`config.mk`:
```
export PLATFORM = ihp-sg13g2
export DESIGN_NAME = ktms_mmrd_resp
export DESIGN_NICKNAME = d
export VERILOG_FILES = /design/src/rtl/ktms_mmrd_resp.sv
export SDC_FILE = /design/constraint.sdc
export NUM_CORES = 1
export LEC_CHECK = 0
export BUFFER_PORTS_ARGS = -buffer_cell sg13g2_buf_2
export CAP_MARGIN = 25
export CELL_PAD_IN_SITES_DETAIL_PLACEMENT = 1
export CELL_PAD_IN_SITES_GLOBAL_PLACEMENT = 2
export CORE_AREA = 18 18 167 170
export CTS_CLUSTER_DIAMETER = 50
export DETAILED_ROUTE_END_ITERATION = 16
export DIE_AREA = 0 0 185 188
export MAX_ROUTING_LAYER = Metal4
export PLACE_DENSITY_LB_ADDON = 0.05
export REMOVE_ABC_BUFFERS = 1
export SLEW_MARGIN = 15
export SYNTH_ARGS = -nofsm -noshare
export SYNTH_HDL_FRONTEND = slang
export SYNTH_SLANG_ARGS = --single-unit
```
`constraint.sdc`:
```
create_clock -name clk -period 2.55 [get_ports clk]
set_input_delay 0.51 -clock clk [delete_from_list [all_inputs] [get_ports clk]]
set_output_delay 0.51 -clock clk [all_outputs]
set_load 0.1 [all_outputs]
```
`src/rtl/ktms_mmrd_resp.sv`:
```
// MMIO read responder for one context-addressed register window.
// Optional response timeout is enabled by defining KTMS_MMRD_TIMEOUT_EN.
module ktms_mmrd_resp #(
    parameter int unsigned           addr_width    = 24,
    parameter int unsigned           mmiobus_width = 4 + addr_width + 64,
    parameter int unsigned           lcladdr_width = 1,
    parameter logic [addr_width-1:0] addr          = '0,
    parameter int unsigned           tmo_width     = 8
) (
    input  logic                     clk,
    input  logic                     reset,
    input  logic [mmiobus_width-1:0] i_mmiobus,
    output logic                     o_rd_v,
    input  logic                     o_rd_r,
    output logic [lcladdr_width-1:0] o_rd_addr,
    input  logic                     i_rd_v,
    input  logic [0:63]              i_rd_d,
    output logic                     o_ack,
    output logic [0:63]              o_data,
    output logic                     o_tmo,
    output logic                     o_ovr
);

    typedef enum logic [1:0] {
        S_IDLE,
        S_REQ,
        S_WAIT,
        S_RESP
    } state_t;

    state_t state;

    logic                  bus_vld;
    logic                  bus_cfg;
    logic                  bus_rnw;
    logic                  bus_dw;
    logic [addr_width-1:0] req_addr;
    logic                  match;
    logic                  start;
    logic                  dw_q;
    logic                  ws_q;
    logic [0:63]           rd_fmt;

    assign bus_vld  = i_mmiobus[mmiobus_width-1];
    assign bus_cfg  = i_mmiobus[mmiobus_width-2];
    assign bus_rnw  = i_mmiobus[mmiobus_width-3];
    assign bus_dw   = i_mmiobus[mmiobus_width-4];
    assign req_addr = i_mmiobus[mmiobus_width-5 -: addr_width];

    // Match is done on the dword address addr[addr_width-1:1]; its low
    // lcladdr_width bits select the local register and are not compared.
    localparam logic [addr_width-2:0] dmask = {(addr_width-1){1'b1}} << lcladdr_width;

    assign match = ((req_addr[addr_width-1:1] ^ addr[addr_width-1:1]) & dmask) == '0;
    assign start = bus_vld & ~bus_cfg & bus_rnw & match;

    always_comb begin
        rd_fmt = i_rd_d;
        if (!dw_q) begin
            if (ws_q) rd_fmt = {i_rd_d[0:31], i_rd_d[0:31]};
            else      rd_fmt = {i_rd_d[32:63], i_rd_d[32:63]};
        end
    end

`ifdef KTMS_MMRD_TIMEOUT_EN
    logic [tmo_width-1:0] tmo_cnt;
    logic [tmo_width-1:0] tmo_nxt;
    logic                 tmo_hit;

    // Fires on the cycle the counter would become all-ones, so the forced
    // ack lands 2^tmo_width-1 cycles after the request transfer.
    assign tmo_nxt = tmo_cnt + tmo_width'(1);
    assign tmo_hit = &tmo_nxt;
`else
    assign o_tmo = 1'b0;
`endif

    always_ff @(posedge clk or negedge reset) begin
        if (!reset) begin
            state     <= S_IDLE;
            o_rd_v    <= 1'b0;
            o_rd_addr <= '0;
            o_ack     <= 1'b0;
            o_data    <= '0;
            o_ovr     <= 1'b0;
            dw_q      <= 1'b0;
            ws_q      <= 1'b0;
`ifdef KTMS_MMRD_TIMEOUT_EN
            o_tmo     <= 1'b0;
            tmo_cnt   <= '0;
`endif
        end else begin
            if (start && state != S_IDLE) o_ovr <= 1'b1;

            case (state)
                S_IDLE: begin
                    if (start) begin
                        state     <= S_REQ;
                        o_rd_v    <= 1'b1;
                        o_rd_addr <= req_addr[lcladdr_width:1];
                        dw_q      <= bus_dw;
                        ws_q      <= ~bus_dw & req_addr[0];
                    end
                end
                S_REQ: begin
                    if (o_rd_r) begin
                        state  <= S_WAIT;
                        o_rd_v <= 1'b0;
`ifdef KTMS_MMRD_TIMEOUT_EN
                        tmo_cnt <= '0;
`endif
                    end
                end
                S_WAIT: begin
                    if (i_rd_v) begin
                        state  <= S_RESP;
                        o_ack  <= 1'b1;
                        o_data <= rd_fmt;
                    end
`ifdef KTMS_MMRD_TIMEOUT_EN
                    else if (tmo_hit) begin
                        state  <= S_RESP;
                        o_ack  <= 1'b1;
                        o_tmo  <= 1'b1;
                        o_data <= '1;
                    end else begin
                        tmo_cnt <= tmo_nxt;
                    end
`endif
                end
                S_RESP: begin
                    state <= S_IDLE;
                    o_ack <= 1'b0;
`ifdef KTMS_MMRD_TIMEOUT_EN
                    o_tmo <= 1'b0;
`endif
                end
                default: state <= S_IDLE;
            endcase
        end
    end

    logic unused_bits;
    assign unused_bits = ^{i_mmiobus[mmiobus_width-5-addr_width:0], (tmo_width > 0)};

endmodule

```
==> flow_summary_export.csv, run 1 <==
group,metric,value,unit
clock_tree,cts_tree,"built",
finish,final_nets,760,
worst_setup_path,critPathKind,"in2reg",
clock_tree,path_clk_slew,0.03,ns
timing,hold_ws,0.288,ns
synthesis,seq_area_frac_synth,55.7,%
detailed_routing,totalWireLength,17300,um
clock_tree,cts_hold_buf,0,
detailed_routing,antenna_left,0,
clock_tree,clkSinkCount,72,
finish,drive_above_1_share,31.5,%
clock_tree,insertion_delay,0.29,ns
finish,syn2layout_area_growth,38.9,%
timing,slew_headroom,84.5,%
power,irDropWorstVdd,7.05,mV
worst_setup_path,reg2reg_slack,1.14,ns
synthesis,syn_area,0.00633,mm^2
flow_run,maxCapViolCount,0,
synthesis,post_synth.cell_area_avg,16.1,um^2
worst_setup_path,r2r_cells,7,
grt,grt_pass1_wl,26300,um
die,start_util,28.9,%
synthesis,synth_mux_area_share,0.860,%
worst_setup_path,r2r-start,"state[1]",
detailed_routing,wl_per_cell,28.6,um
timing,finClkSkew,0.00370,ns
detailed_routing,drc,0,
clock_tree,cts_root_buf,"buf_8",
placed_design,place.gp.congestion,0.736,
clock_tree,postCtsSetupBuffers,0,
power,powerDensity,716,mW/mm^2
die,std_cell_rows,39,
clock_tree,clk_path_buf_depth,2,
run_status,outcome,"finished, violations left",
worst_hold_path,hold_class,"reg2reg",
grt,grt_pass1_vias,3791,
detailed_routing,drt-initial-drc-count,127,
worst_setup_path,worst_setup_path_start_kind,"input pin",
timing,rsz0062_at_grt,"false",
finish,multiInputGateArea,0.00256,mm^2
timing,min_period,1.44,ns
synthesis,syn_inst,392,
finish,seqCellArea,0.00353,mm^2
synthesis,synth_comb_area_leader,"simple AND/OR/NAND/NOR gates",
die,die_y,188,um
synthesis,post_synth_and_or_nand_nor_area_fraction,20.6,%
die,tapCellCount,0,
die,coreArea,0.0219,mm^2
run_status,violations,"max-fanout violations",
worst_hold_path,hold_depth,1,
timing,fin_setup_tns,0,ns
worst_setup_path,crit_required,2.72,ns
detailed_routing,vias,3252,
detailed_routing,drt-vias-per-instance,5.37,
worst_setup_path,cp.arrival,1.60,ns
synthesis,yosysWarningCount,1,
worst_setup_path,worst_setup_path_end_kind,"register",
synthesis,ys_seq_elements,72,
timing,setup_violations,0,
synthesis,ys_types,22,
detailed_routing,dr.pass1.iters,4,
worst_setup_path,r2r-end,"o_data[41]",
timing,hold_viol_final,0,
finish,diodes,0,
timing,max_freq,0.695,GHz
grt,grt_max_degree,17,
synthesis,synthXorXnorAreaFrac,0,%
die,pin_count,229,
clock_tree,cts_resized,0,
grt,grt_usage,9.31,%
finish,fillers,1569,
placed_design,portBuffers,163,
die,die-width,185,um
grt,globalRoute.totalOverflow,0,
timing,worstMarginPinSlew,0.390,ns
grt,antenna_found_initial,0,
worst_setup_path,crit_path_end,"o_data[41]",
clock_tree,cts_buffers,17,
die,dieArea,0.0348,mm^2
power,p_leak,821,nW
clock_tree,cts-htree-levels,4,
synthesis,synth-compound-area-share,19.0,%
placed_design,hpwl,14400,um
worst_setup_path,path_max_fanout,8,
timing,period_share,56.4,%
timing,drv_fanout,1,
timing,finalMaxSlewViolations,0,
worst_setup_path,timing.critical_path.from,"i_rd_v",
[state kept, by name, indices dropped and copies added (netlist names)]
register   flops
dw_q           1
o_data        64
ws_q           1
o_ack          1
o_rd_v         1
o_rd_addr      1
o_ovr          1
state          2
[power breakdown]
part           internal (W)  total, W  switching, W
combinational      0.000495   0.00257       0.00207
sequential          0.00219   0.00238      0.000183
clock              0.000946   0.00135      0.000401
[cell families after synthesis]
group                  after synthesis
flip-flops                          72
AO/OA/AOI/OAI                      132
AND/OR/NAND/NOR                    153
multiplexers                         3
buffers and inverters               31
other                                1
[layout by cell type (no fill, tap or decap)]
master / instances
or2_1: 1
buf_16: 16
nor3_1: 3
a21o_1: 1
nand2b_1: 2
inv_1: 10
nor2_1: 68
nor2_2: 1
nor4_2: 3
tielo: 1
a22oi_1: 1
nand2_1: 3
buf_8: 1
nand3_1: 1
mux2_1: 3
nand4_1: 1
nor4_1: 1
buf_2: 170
dfrbpq_1: 72
o21ai_1: 2
or3_1: 1
buf_1: 48
a21oi_1: 128
nor2b_1: 68
[worst min-delay path by stage]
stage              from    end  slack, ns
2_1_floorplan  state[0]  o_ack       0.28
3_3_place_gp      o_ovr  o_ovr       0.28
3_5_place_dp      o_ovr  o_ovr       0.28
4_1_cts           o_ovr  o_ovr       0.29
5_1_grt           o_ovr  o_ovr       0.30
6_report          o_ovr  o_ovr       0.29
[worst max-delay path, cell delays in order]
cell	delay, ns
buf_2	0.05
nand2_1	0.06
nor2_1	0.27
buf_1	0.24
buf_1	0.17
buf_1	0.18
nor2_1	0.06
a21oi_1	0.06
[synth_stat cells]
cell,number,area (um^2)
inv_1,2,10.9
o21ai_1,2,18.1
nor2_2,1,10.9
nand4_1,1,10.9
nor3_1,3,27.2
nor2b_1,68,617
tielo,1,7.26
or2_1,1,9.07
a21oi_1,128,1160
nor4_2,3,65.3
nand2_1,3,21.8
nand3_1,1,9.07
nor2_1,68,494
a22oi_1,1,10.8
or3_1,1,12.7
buf_2,5,45.4
nor4_1,1,10.9
nand2b_1,2,18.1
dfrbpq_1,72,3530
buf_1,24,174
a21o_1,1,12.7
mux2_1,3,54.4
[final cells by class]
class	count	area share, %
inverter	2	0.124
tie	1	0.0825
clock inverter	8	0.495
multi-input combinational	288	29.2
clock buffer	17	8.52
sequential	72	40.1
timing repair buffer	218	21.5
[through the flow]
stage          utilization (%)  power (W)  setup slack [ns]  std cells  area, um^2
2_1_floorplan                -    0.00438            -0.871        363        6110
3_3_place_gp              36.6    0.00497             0.810        581        8000
3_5_place_dp              36.6    0.00499             0.764        581        8000
4_1_cts                   40.2    0.00637              1.07        606        8790
5_1_grt                   40.2    0.00655             0.967        606        8790
6_report                  40.2    0.00629              1.11        606        8790
[layer usage]
metal   GRT usage (%)  routed length [um]  up-vias
Metal1              -                   -     1804
Metal2           16.4                9380     1436
Metal3           11.1                7920       12
Metal4              0                  25        0
Metal5              -                   0        -
(Power assumes the default switching activity.)
==> run 2, diff against run 1 <==
- CORE_AREA: 18 18 167 170 -> 18 18 182 185
- DIE_AREA: 0 0 185 188 -> 0 0 200 203
- clock period: 2.55 -> 1.18 ns (I/O delays scaled with it)
==> run 2 against run 1 <==
The run still ends with max-fanout violations unresolved. First-iteration DRC count fell by 5.5%. Utilization fell by 6.0 points. Sequential share of layout area fell by 1.4 points. Wire length rose by 4.6%. Highest routed layer unchanged. Total power rose by 120%. Combinational power rose by 120%. Clock skew fell by 0.00077 ns. Design area rose by 3.6%. Non-clock buffer count rose by 11.
==> flow_summary_export.csv, run 2 (same netlist as run 1, synthesis figures left out) <==
group,metric,value,unit
run_status,outcome,"finished, violations left",
run_status,violations,"max-fanout violations",
grt,grt_pass1_vias,3884,
detailed_routing,antenna_left,0,
finish,fillers,1936,
grt,grt_pass1_wl,27300,um
worst_setup_path,reg2reg_slack,0.15,ns
power,power_frac_seq,37.2,%
clock_tree,clkSinkCount,72,
clock_tree,insertion_delay,0.30,ns
finish,stdcell_area,0.00911,mm^2
finish,largest_reg_flops,64,
grt,grt_max_degree,17,
placed_design,hpwl,15100,um
finish,regMostFlops,"o_data",
grt,antenna_found_initial,0,
timing,slew_headroom,90.6,%
die,start_util,23.8,%
timing,worstMarginPinSlew,0.236,ns
clock_tree,clk_path_buf_depth,2,
die,die-width,200,um
detailed_routing,wl_per_cell,29.4,um
clock_tree,cts-htree-levels,4,
grt,grt_usage,8.40,%
clock_tree,cts_buffers,17,
die,dieArea,0.0406,mm^2
placed_design,dpl_cell_area,0.00831,mm^2
timing,min_period,1.03,ns
detailed_routing,wl_metal3,8260,um
timing,rsz0062_at_grt,"true",
finish,syn2layout_area_growth,44.0,%
worst_hold_path,hold_class,"in2reg",
worst_setup_path,r2r-end,"o_data[50]",
finish,final_nets,771,
worst_setup_path,worst_setup_path_start_kind,"register",
finish,diodes,0,
worst_setup_path,slowest_stage,"nor2b_1",
placed_design,portBuffers,163,
clock_tree,postCtsSetupBuffers,0,
power,total_power,0.0138,W
clock_tree,path_clk_slew,0.03,ns
power,powerDensity,1510,mW/mm^2
worst_hold_path,min_from,"i_mmiobus[65]",
worst_setup_path,critPathKind,"reg2reg",
timing,drv_fanout,1,
die,die_y,203,um
timing,hold_viol_final,0,
detailed_routing,dr_wl_metal4,38,um
detailed_routing,drt-initial-drc-count,120,
power,comb_power_share,41.7,%
detailed_routing,drc,0,
detailed_routing,dr.pass1.iters,4,
finish,final_common_cell,"buf_2",
power,p_int,0.00800,W
worst_setup_path,crit_required,1.36,ns
die,pin_count,229,
timing,finClkSkew,0.00293,ns
finish,final_util,34.2,%
power,irDropWorstVdd,10.6,mV
finish,drive_above_1_share,35.8,%
detailed_routing,totalWireLength,18100,um
worst_setup_path,path_cells,"nor2b_1 > buf_2 > buf_2 > nor2b_1 > a21oi_1 > a21oi_1",
worst_setup_path,slowest_delay,0.20,ns
clock_tree,cts_root_buf,"buf_8",
grt,globalRoute.totalOverflow,0,
timing,finalMaxSlewViolations,0,
power,p_sw_share,41.9,%
worst_hold_path,min_to,"o_rd_addr",
die,std_cell_rows,43,
finish,reg.largest.list,"o_data (64), state (2)",
timing,period_share,87.6,%
power,p_leak,1100,nW
power,pwr-share-clk,21.1,%
timing,hold_ws,0.128,ns
worst_setup_path,worst_setup_path_end_kind,"register",
timing,setup_violations,0,
die,coreArea,0.0266,mm^2
flow_run,maxCapViolCount,0,
detailed_routing,metal2_length,9820,um
timing,max_freq,0.968,GHz
worst_setup_path,cp.arrival,1.21,ns
die,tapCellCount,0,
worst_hold_path,hold_depth,2,
worst_setup_path,path_max_fanout,8,
placed_design,place.gp.congestion,0.674,
worst_setup_path,r2r_cells,6,
detailed_routing,drt-vias-per-instance,5.36,
finish,final_cell_mix,"buf_2 (184), a21oi_1 (128), dfrbpq_1 (72)",
clock_tree,cts_tree,"built",
worst_setup_path,r2r-start,"ws_q",
power,switchingPower,0.00577,W
detailed_routing,vias,3308,
-- run 2: changes by cell type in the layout (fill, tap and decap cells not counted) --
cell    change
buf_2      +14
buf_4       +4
nor2_2      +1
nor2_1      -1
buf_1      -18
buf_8      +11
-- run 2: repair_timing --
item,4_1_cts,5_1_grt
hold buffers,0,0
endpoints found under the setup margin,0,41
resized for setup,0,1
-- run 2: worst max-delay path by stage --
| stage | from | end | slack [ns] | depth (start not counted) |
|---|---|---|---|---|
| 2_1_floorplan | i_rd_v | state[0] | -1.97 | 3 |
| 3_3_place_gp | i_mmiobus[75] | o_rd_addr | 0.02 | 6 |
| 3_5_place_dp | i_mmiobus[75] | dw_q | -0.009 | 6 |
| 4_1_cts | state[1] | o_data[20] | 0.06 | 7 |
| 5_1_grt | ws_q | o_data[38] | -0.01 | 6 |
| 6_report | ws_q | o_data[50] | 0.15 | 6 |
-- run 2: power groups by stage --
stage	logic (W)	clock network [W]	registers [W]
after detailed placement	0.00582	0	0.00517
after floorplan	0.000820	0	0.00865
after global routing	0.00604	0.00309	0.00523
after CTS	0.00583	0.00298	0.00515
after global placement	0.00577	0	0.00518
final	0.00574	0.00290	0.00512
-- run 2: area by class of cell --
class | count | area, um^2 | share of cell area (%)
Sequential cell | 72 | 3530 | 38.7
Multi-Input combinational cell | 288 | 2570 | 28.2
Tie cell | 1 | 7.26 | 0.0797
Inverter | 2 | 10.9 | 0.119
Clock inverter | 8 | 43.5 | 0.478
Timing Repair Buffer | 229 | 2200 | 24.2
Clock buffer | 17 | 749 | 8.23
-- run 2: stage by stage --
| stage | cells | setup WS [ns] | TNS (ns) |
|---|---|---|---|
| floorplan | 363 | -1.97 | -122.34 |
| global placement | 592 | 0.0191 | 0 |
| detailed placement | 592 | -0.00950 | -0.0239 |
| CTS | 617 | 0.0598 | 0 |
| global route | 617 | -0.0108 | -0.0238 |
| finish | 617 | 0.147 | 0 |
-- run 2: per-layer routing --
layer | vias up | track usage (%) | part of all wire [%]
Metal5 | - | - | 0
Metal4 | 0 | 0 | 0.21
Metal3 | 5 | 10.3 | 46
Metal2 | 1480 | 14.5 | 54
Metal1 | 1823 | - | -
-- run 2: critical path, delay by kind of cell, from the launching register on --
family / cells / cell delay [ns]
AO/OA/AOI/OAI: 2 / 0.14
flip-flops: 1 / 0.19
buffers and inverters: 2 / 0.33
AND/OR/NAND/NOR: 2 / 0.25
==> run 3, diff against run 2 <==
- ABC_AREA: not set -> 1
- CORE_AREA: 18 18 182 185 -> 18 18 190 193
- DIE_AREA: 0 0 200 203 -> 0 0 208 211
==> run 3 against run 2 <==
The run still ends with max-fanout violations unresolved. Design area up 7.7%. Global-route usage grew 0.78 points. Worst setup slack improved by 0.023 ns. Die area rose by 8.1%. Worst hold slack worse by 0.0082 ns. Combinational power increased by 2%. Critical path depth fell by 2. Register-to-register slack gained 0.02 ns. Final cell count increased by 13%. Sequential cell count is the same. Utilization is 1.3 points lower. Wire length increased by 19%. Critical path type unchanged. Largest power group unchanged. Highest routed layer unchanged.
==> flow_summary_export.csv, run 3 <==
group,metric,value,unit
timing,setup_violations,0,
worst_setup_path,slowest_stage,"dfrbpq_1",
worst_setup_path,reg2reg_slack,0.17,ns
grt,grt_usage,9.17,%
synthesis,synth.most_common_cell,"dfrbpq_1",
grt,grt_max_degree,17,
clock_tree,clk_path_buf_depth,2,
timing,worstMarginPinSlew,0.230,ns
synthesis,synth.top_cells.by_count,"dfrbpq_1 (72), inv_1 (68), a22oi_1 (64), nand2b_1 (64), a21oi_2 (40)",
worst_setup_path,path_max_fanout,8,
finish,seqCellArea,0.00353,mm^2
worst_hold_path,hold_class,"in2reg",
placed_design,place.gp.congestion,0.665,
synthesis,synth_top_area_share,48.4,%
grt,grt_pass1_wl,32500,um
detailed_routing,dr.pass1.iters,4,
clock_tree,cts_hold_buf,0,
power,irDropWorstVdd,13.3,mV
grt,grt_pass1_vias,4516,
detailed_routing,metal2_length,11500,um
placed_design,dpl_cell_area,0.00902,mm^2
timing,max_freq,0.990,GHz
synthesis,ys_types,25,
timing,hold_viol_final,0,
synthesis,seq_area_frac_synth,48.4,%
synthesis,syn_inst,466,
die,pin_count,229,
worst_setup_path,slowest_delay,0.26,ns
finish,multiInputGateArea,0.00294,mm^2
timing,fin_setup_tns,0,ns
grt,antenna_found_initial,0,
run_status,violations,"max-fanout violations",
clock_tree,cts_buffers,17,
detailed_routing,drc,0,
die,dieArea,0.0439,mm^2
clock_tree,clkSinkCount,72,
finish,drive_above_1_share,37.2,%
synthesis,yosys_most_used_dff,"dfrbpq_1",
die,tapCellCount,0,
finish,diodes,0,
detailed_routing,dr_wl_metal4,180,um
worst_setup_path,worst_setup_path_end_kind,"register",
placed_design,portBuffers,163,
detailed_routing,drt-vias-per-instance,5.55,
detailed_routing,wl_metal3,9960,um
timing,period_share,85.6,%
die,die_y,211,um
finish,final_nets,850,
finish,fillers,2189,
run_status,outcome,"finished, violations left",
power,total_power,0.0138,W
synthesis,synth_area_leaders,"dfrbpq_1 (48%), a22oi_1 (9.5%), a21oi_2 (8.0%), nand2b_1 (8.0%), inv_1 (5.1%)",
timing,rsz0062_at_grt,"false",
flow_run,maxCapViolCount,0,
finish,final_cell_mix,"buf_2 (171), inv_1 (76), dfrbpq_1 (71)",
timing,min_period,1.01,ns
die,die-width,208,um
grt,globalRoute.totalOverflow,0,
synthesis,syn_area,0.00730,mm^2
detailed_routing,wl_per_cell,31.1,um
detailed_routing,vias,3860,
detailed_routing,drt-initial-drc-count,110,
finish,final_common_cell,"buf_2",
timing,finalMaxSlewViolations,0,
finish,largest_reg_flops,64,
clock_tree,cts-htree-levels,4,
finish,regMostFlops,"o_data",
clock_tree,cts_root_buf,"buf_8",
finish,syn2layout_area_growth,34.5,%
power,p_leak,1260,nW
synthesis,synth_top_area_cell,"dfrbpq_1",
worst_setup_path,cp.arrival,1.17,ns
worst_setup_path,path_cells,"buf_1 > buf_2 > a21oi_1 > a22oi_1",
finish,reg.largest.list,"o_data (64), state (2)",
synthesis,post_synth.cell_area_avg,15.7,um^2
worst_setup_path,critPathKind,"reg2reg",
worst_setup_path,crit_required,1.34,ns
timing,drv_fanout,1,
synthesis,yosysWarningCount,1,
synthesis,ys_seq_elements,72,
power,powerDensity,1410,mW/mm^2
placed_design,hpwl,17700,um
die,std_cell_rows,46,
worst_setup_path,worst_setup_path_start_kind,"register",
detailed_routing,antenna_left,0,
clock_tree,cts_tree,"built",
clock_tree,insertion_delay,0.31,ns
timing,finClkSkew,0.0207,ns
finish,stdcell_area,0.00981,mm^2
timing,slew_headroom,90.8,%
die,start_util,24.5,%
detailed_routing,totalWireLength,21600,um
die,coreArea,0.0298,mm^2
clock_tree,path_clk_slew,0.03,ns
timing,hold_ws,0.120,ns
==> run 3: changes by cell type after synthesis, moves of 13 or more <==
cell      delta
nand2b_1    +62
buf_1       -22
nor2_1      -53
nand2_1     +13
a21oi_2     +40
a22oi_1     +63
inv_1       +66
a21oi_1    -103
nand3_1     +37
nor2b_1     -66
==> run 3: path summary, 6_finish.rpt <==
kind	startpoint	to	depth (start not counted)
worst max-delay path	dw_q	o_data[16]	4
worst min-delay path	i_mmiobus[65]	o_rd_addr	3
worst max register to register	dw_q	o_data[16]	4
worst min register to register	o_ovr	o_ovr	1
max in group asynchronous	reset	o_rd_addr	3
min in group asynchronous	reset	o_data[14]	1
==> run 3: timing repair <==
action                     CTS  global route
setup buffers                0             0
setup endpoints to repair    0             3
resized for setup            0             1
==> run 3: cell families after synthesis <==
kind of cell | count (synthesis) | synth area share [%]
AO/OA/AOI/OAI | 130 | 20.8
buffers and inverters | 105 | 11.3
flip-flops | 72 | 48.4
other | 1 | 0.0995
AND/OR/NAND/NOR | 158 | 19.4
==> run 3: layout make-up <==
cell class,count,share of cell area [%]
sequential,72,36.0
multi-input combinational,288,29.9
timing repair buffer,238,21.9
clock buffer,17,7.64
inverter,72,4.07
clock inverter,8,0.444
tie,1,0.0740
==> run 3: metrics by stage <==
stage	worst slack (ns)	instances	util, %
3_5_place_dp	0.0343	671	30.3
6_report	0.170	696	32.9
5_1_grt	0.0660	696	32.9
3_3_place_gp	0.0560	671	30.3
4_1_cts	0.0505	696	32.9
2_1_floorplan	-2.64	433	-
==> run 3: where the power goes <==
| group | switching (W) | total [W] | internal [W] |
|---|---|---|---|
| clock network | 0.000891 | 0.00294 | 0.00205 |
| logic | 0.00458 | 0.00586 | 0.00128 |
| registers | 0.000374 | 0.00504 | 0.00466 |
==> run 3: metal layers <==
metal   GRT usage [%]  share of wire, %
Metal5              -                 0
Metal2           15.7                53
Metal4          0.169              0.83
Metal3           11.2                46
==> run 3: critical path: cells and delay by family (launching register included) <==
family | cells | cell delay [ns]
AO/OA/AOI/OAI | 2 | 0.18
buffers and inverters | 2 | 0.45
flip-flops | 1 | 0.26
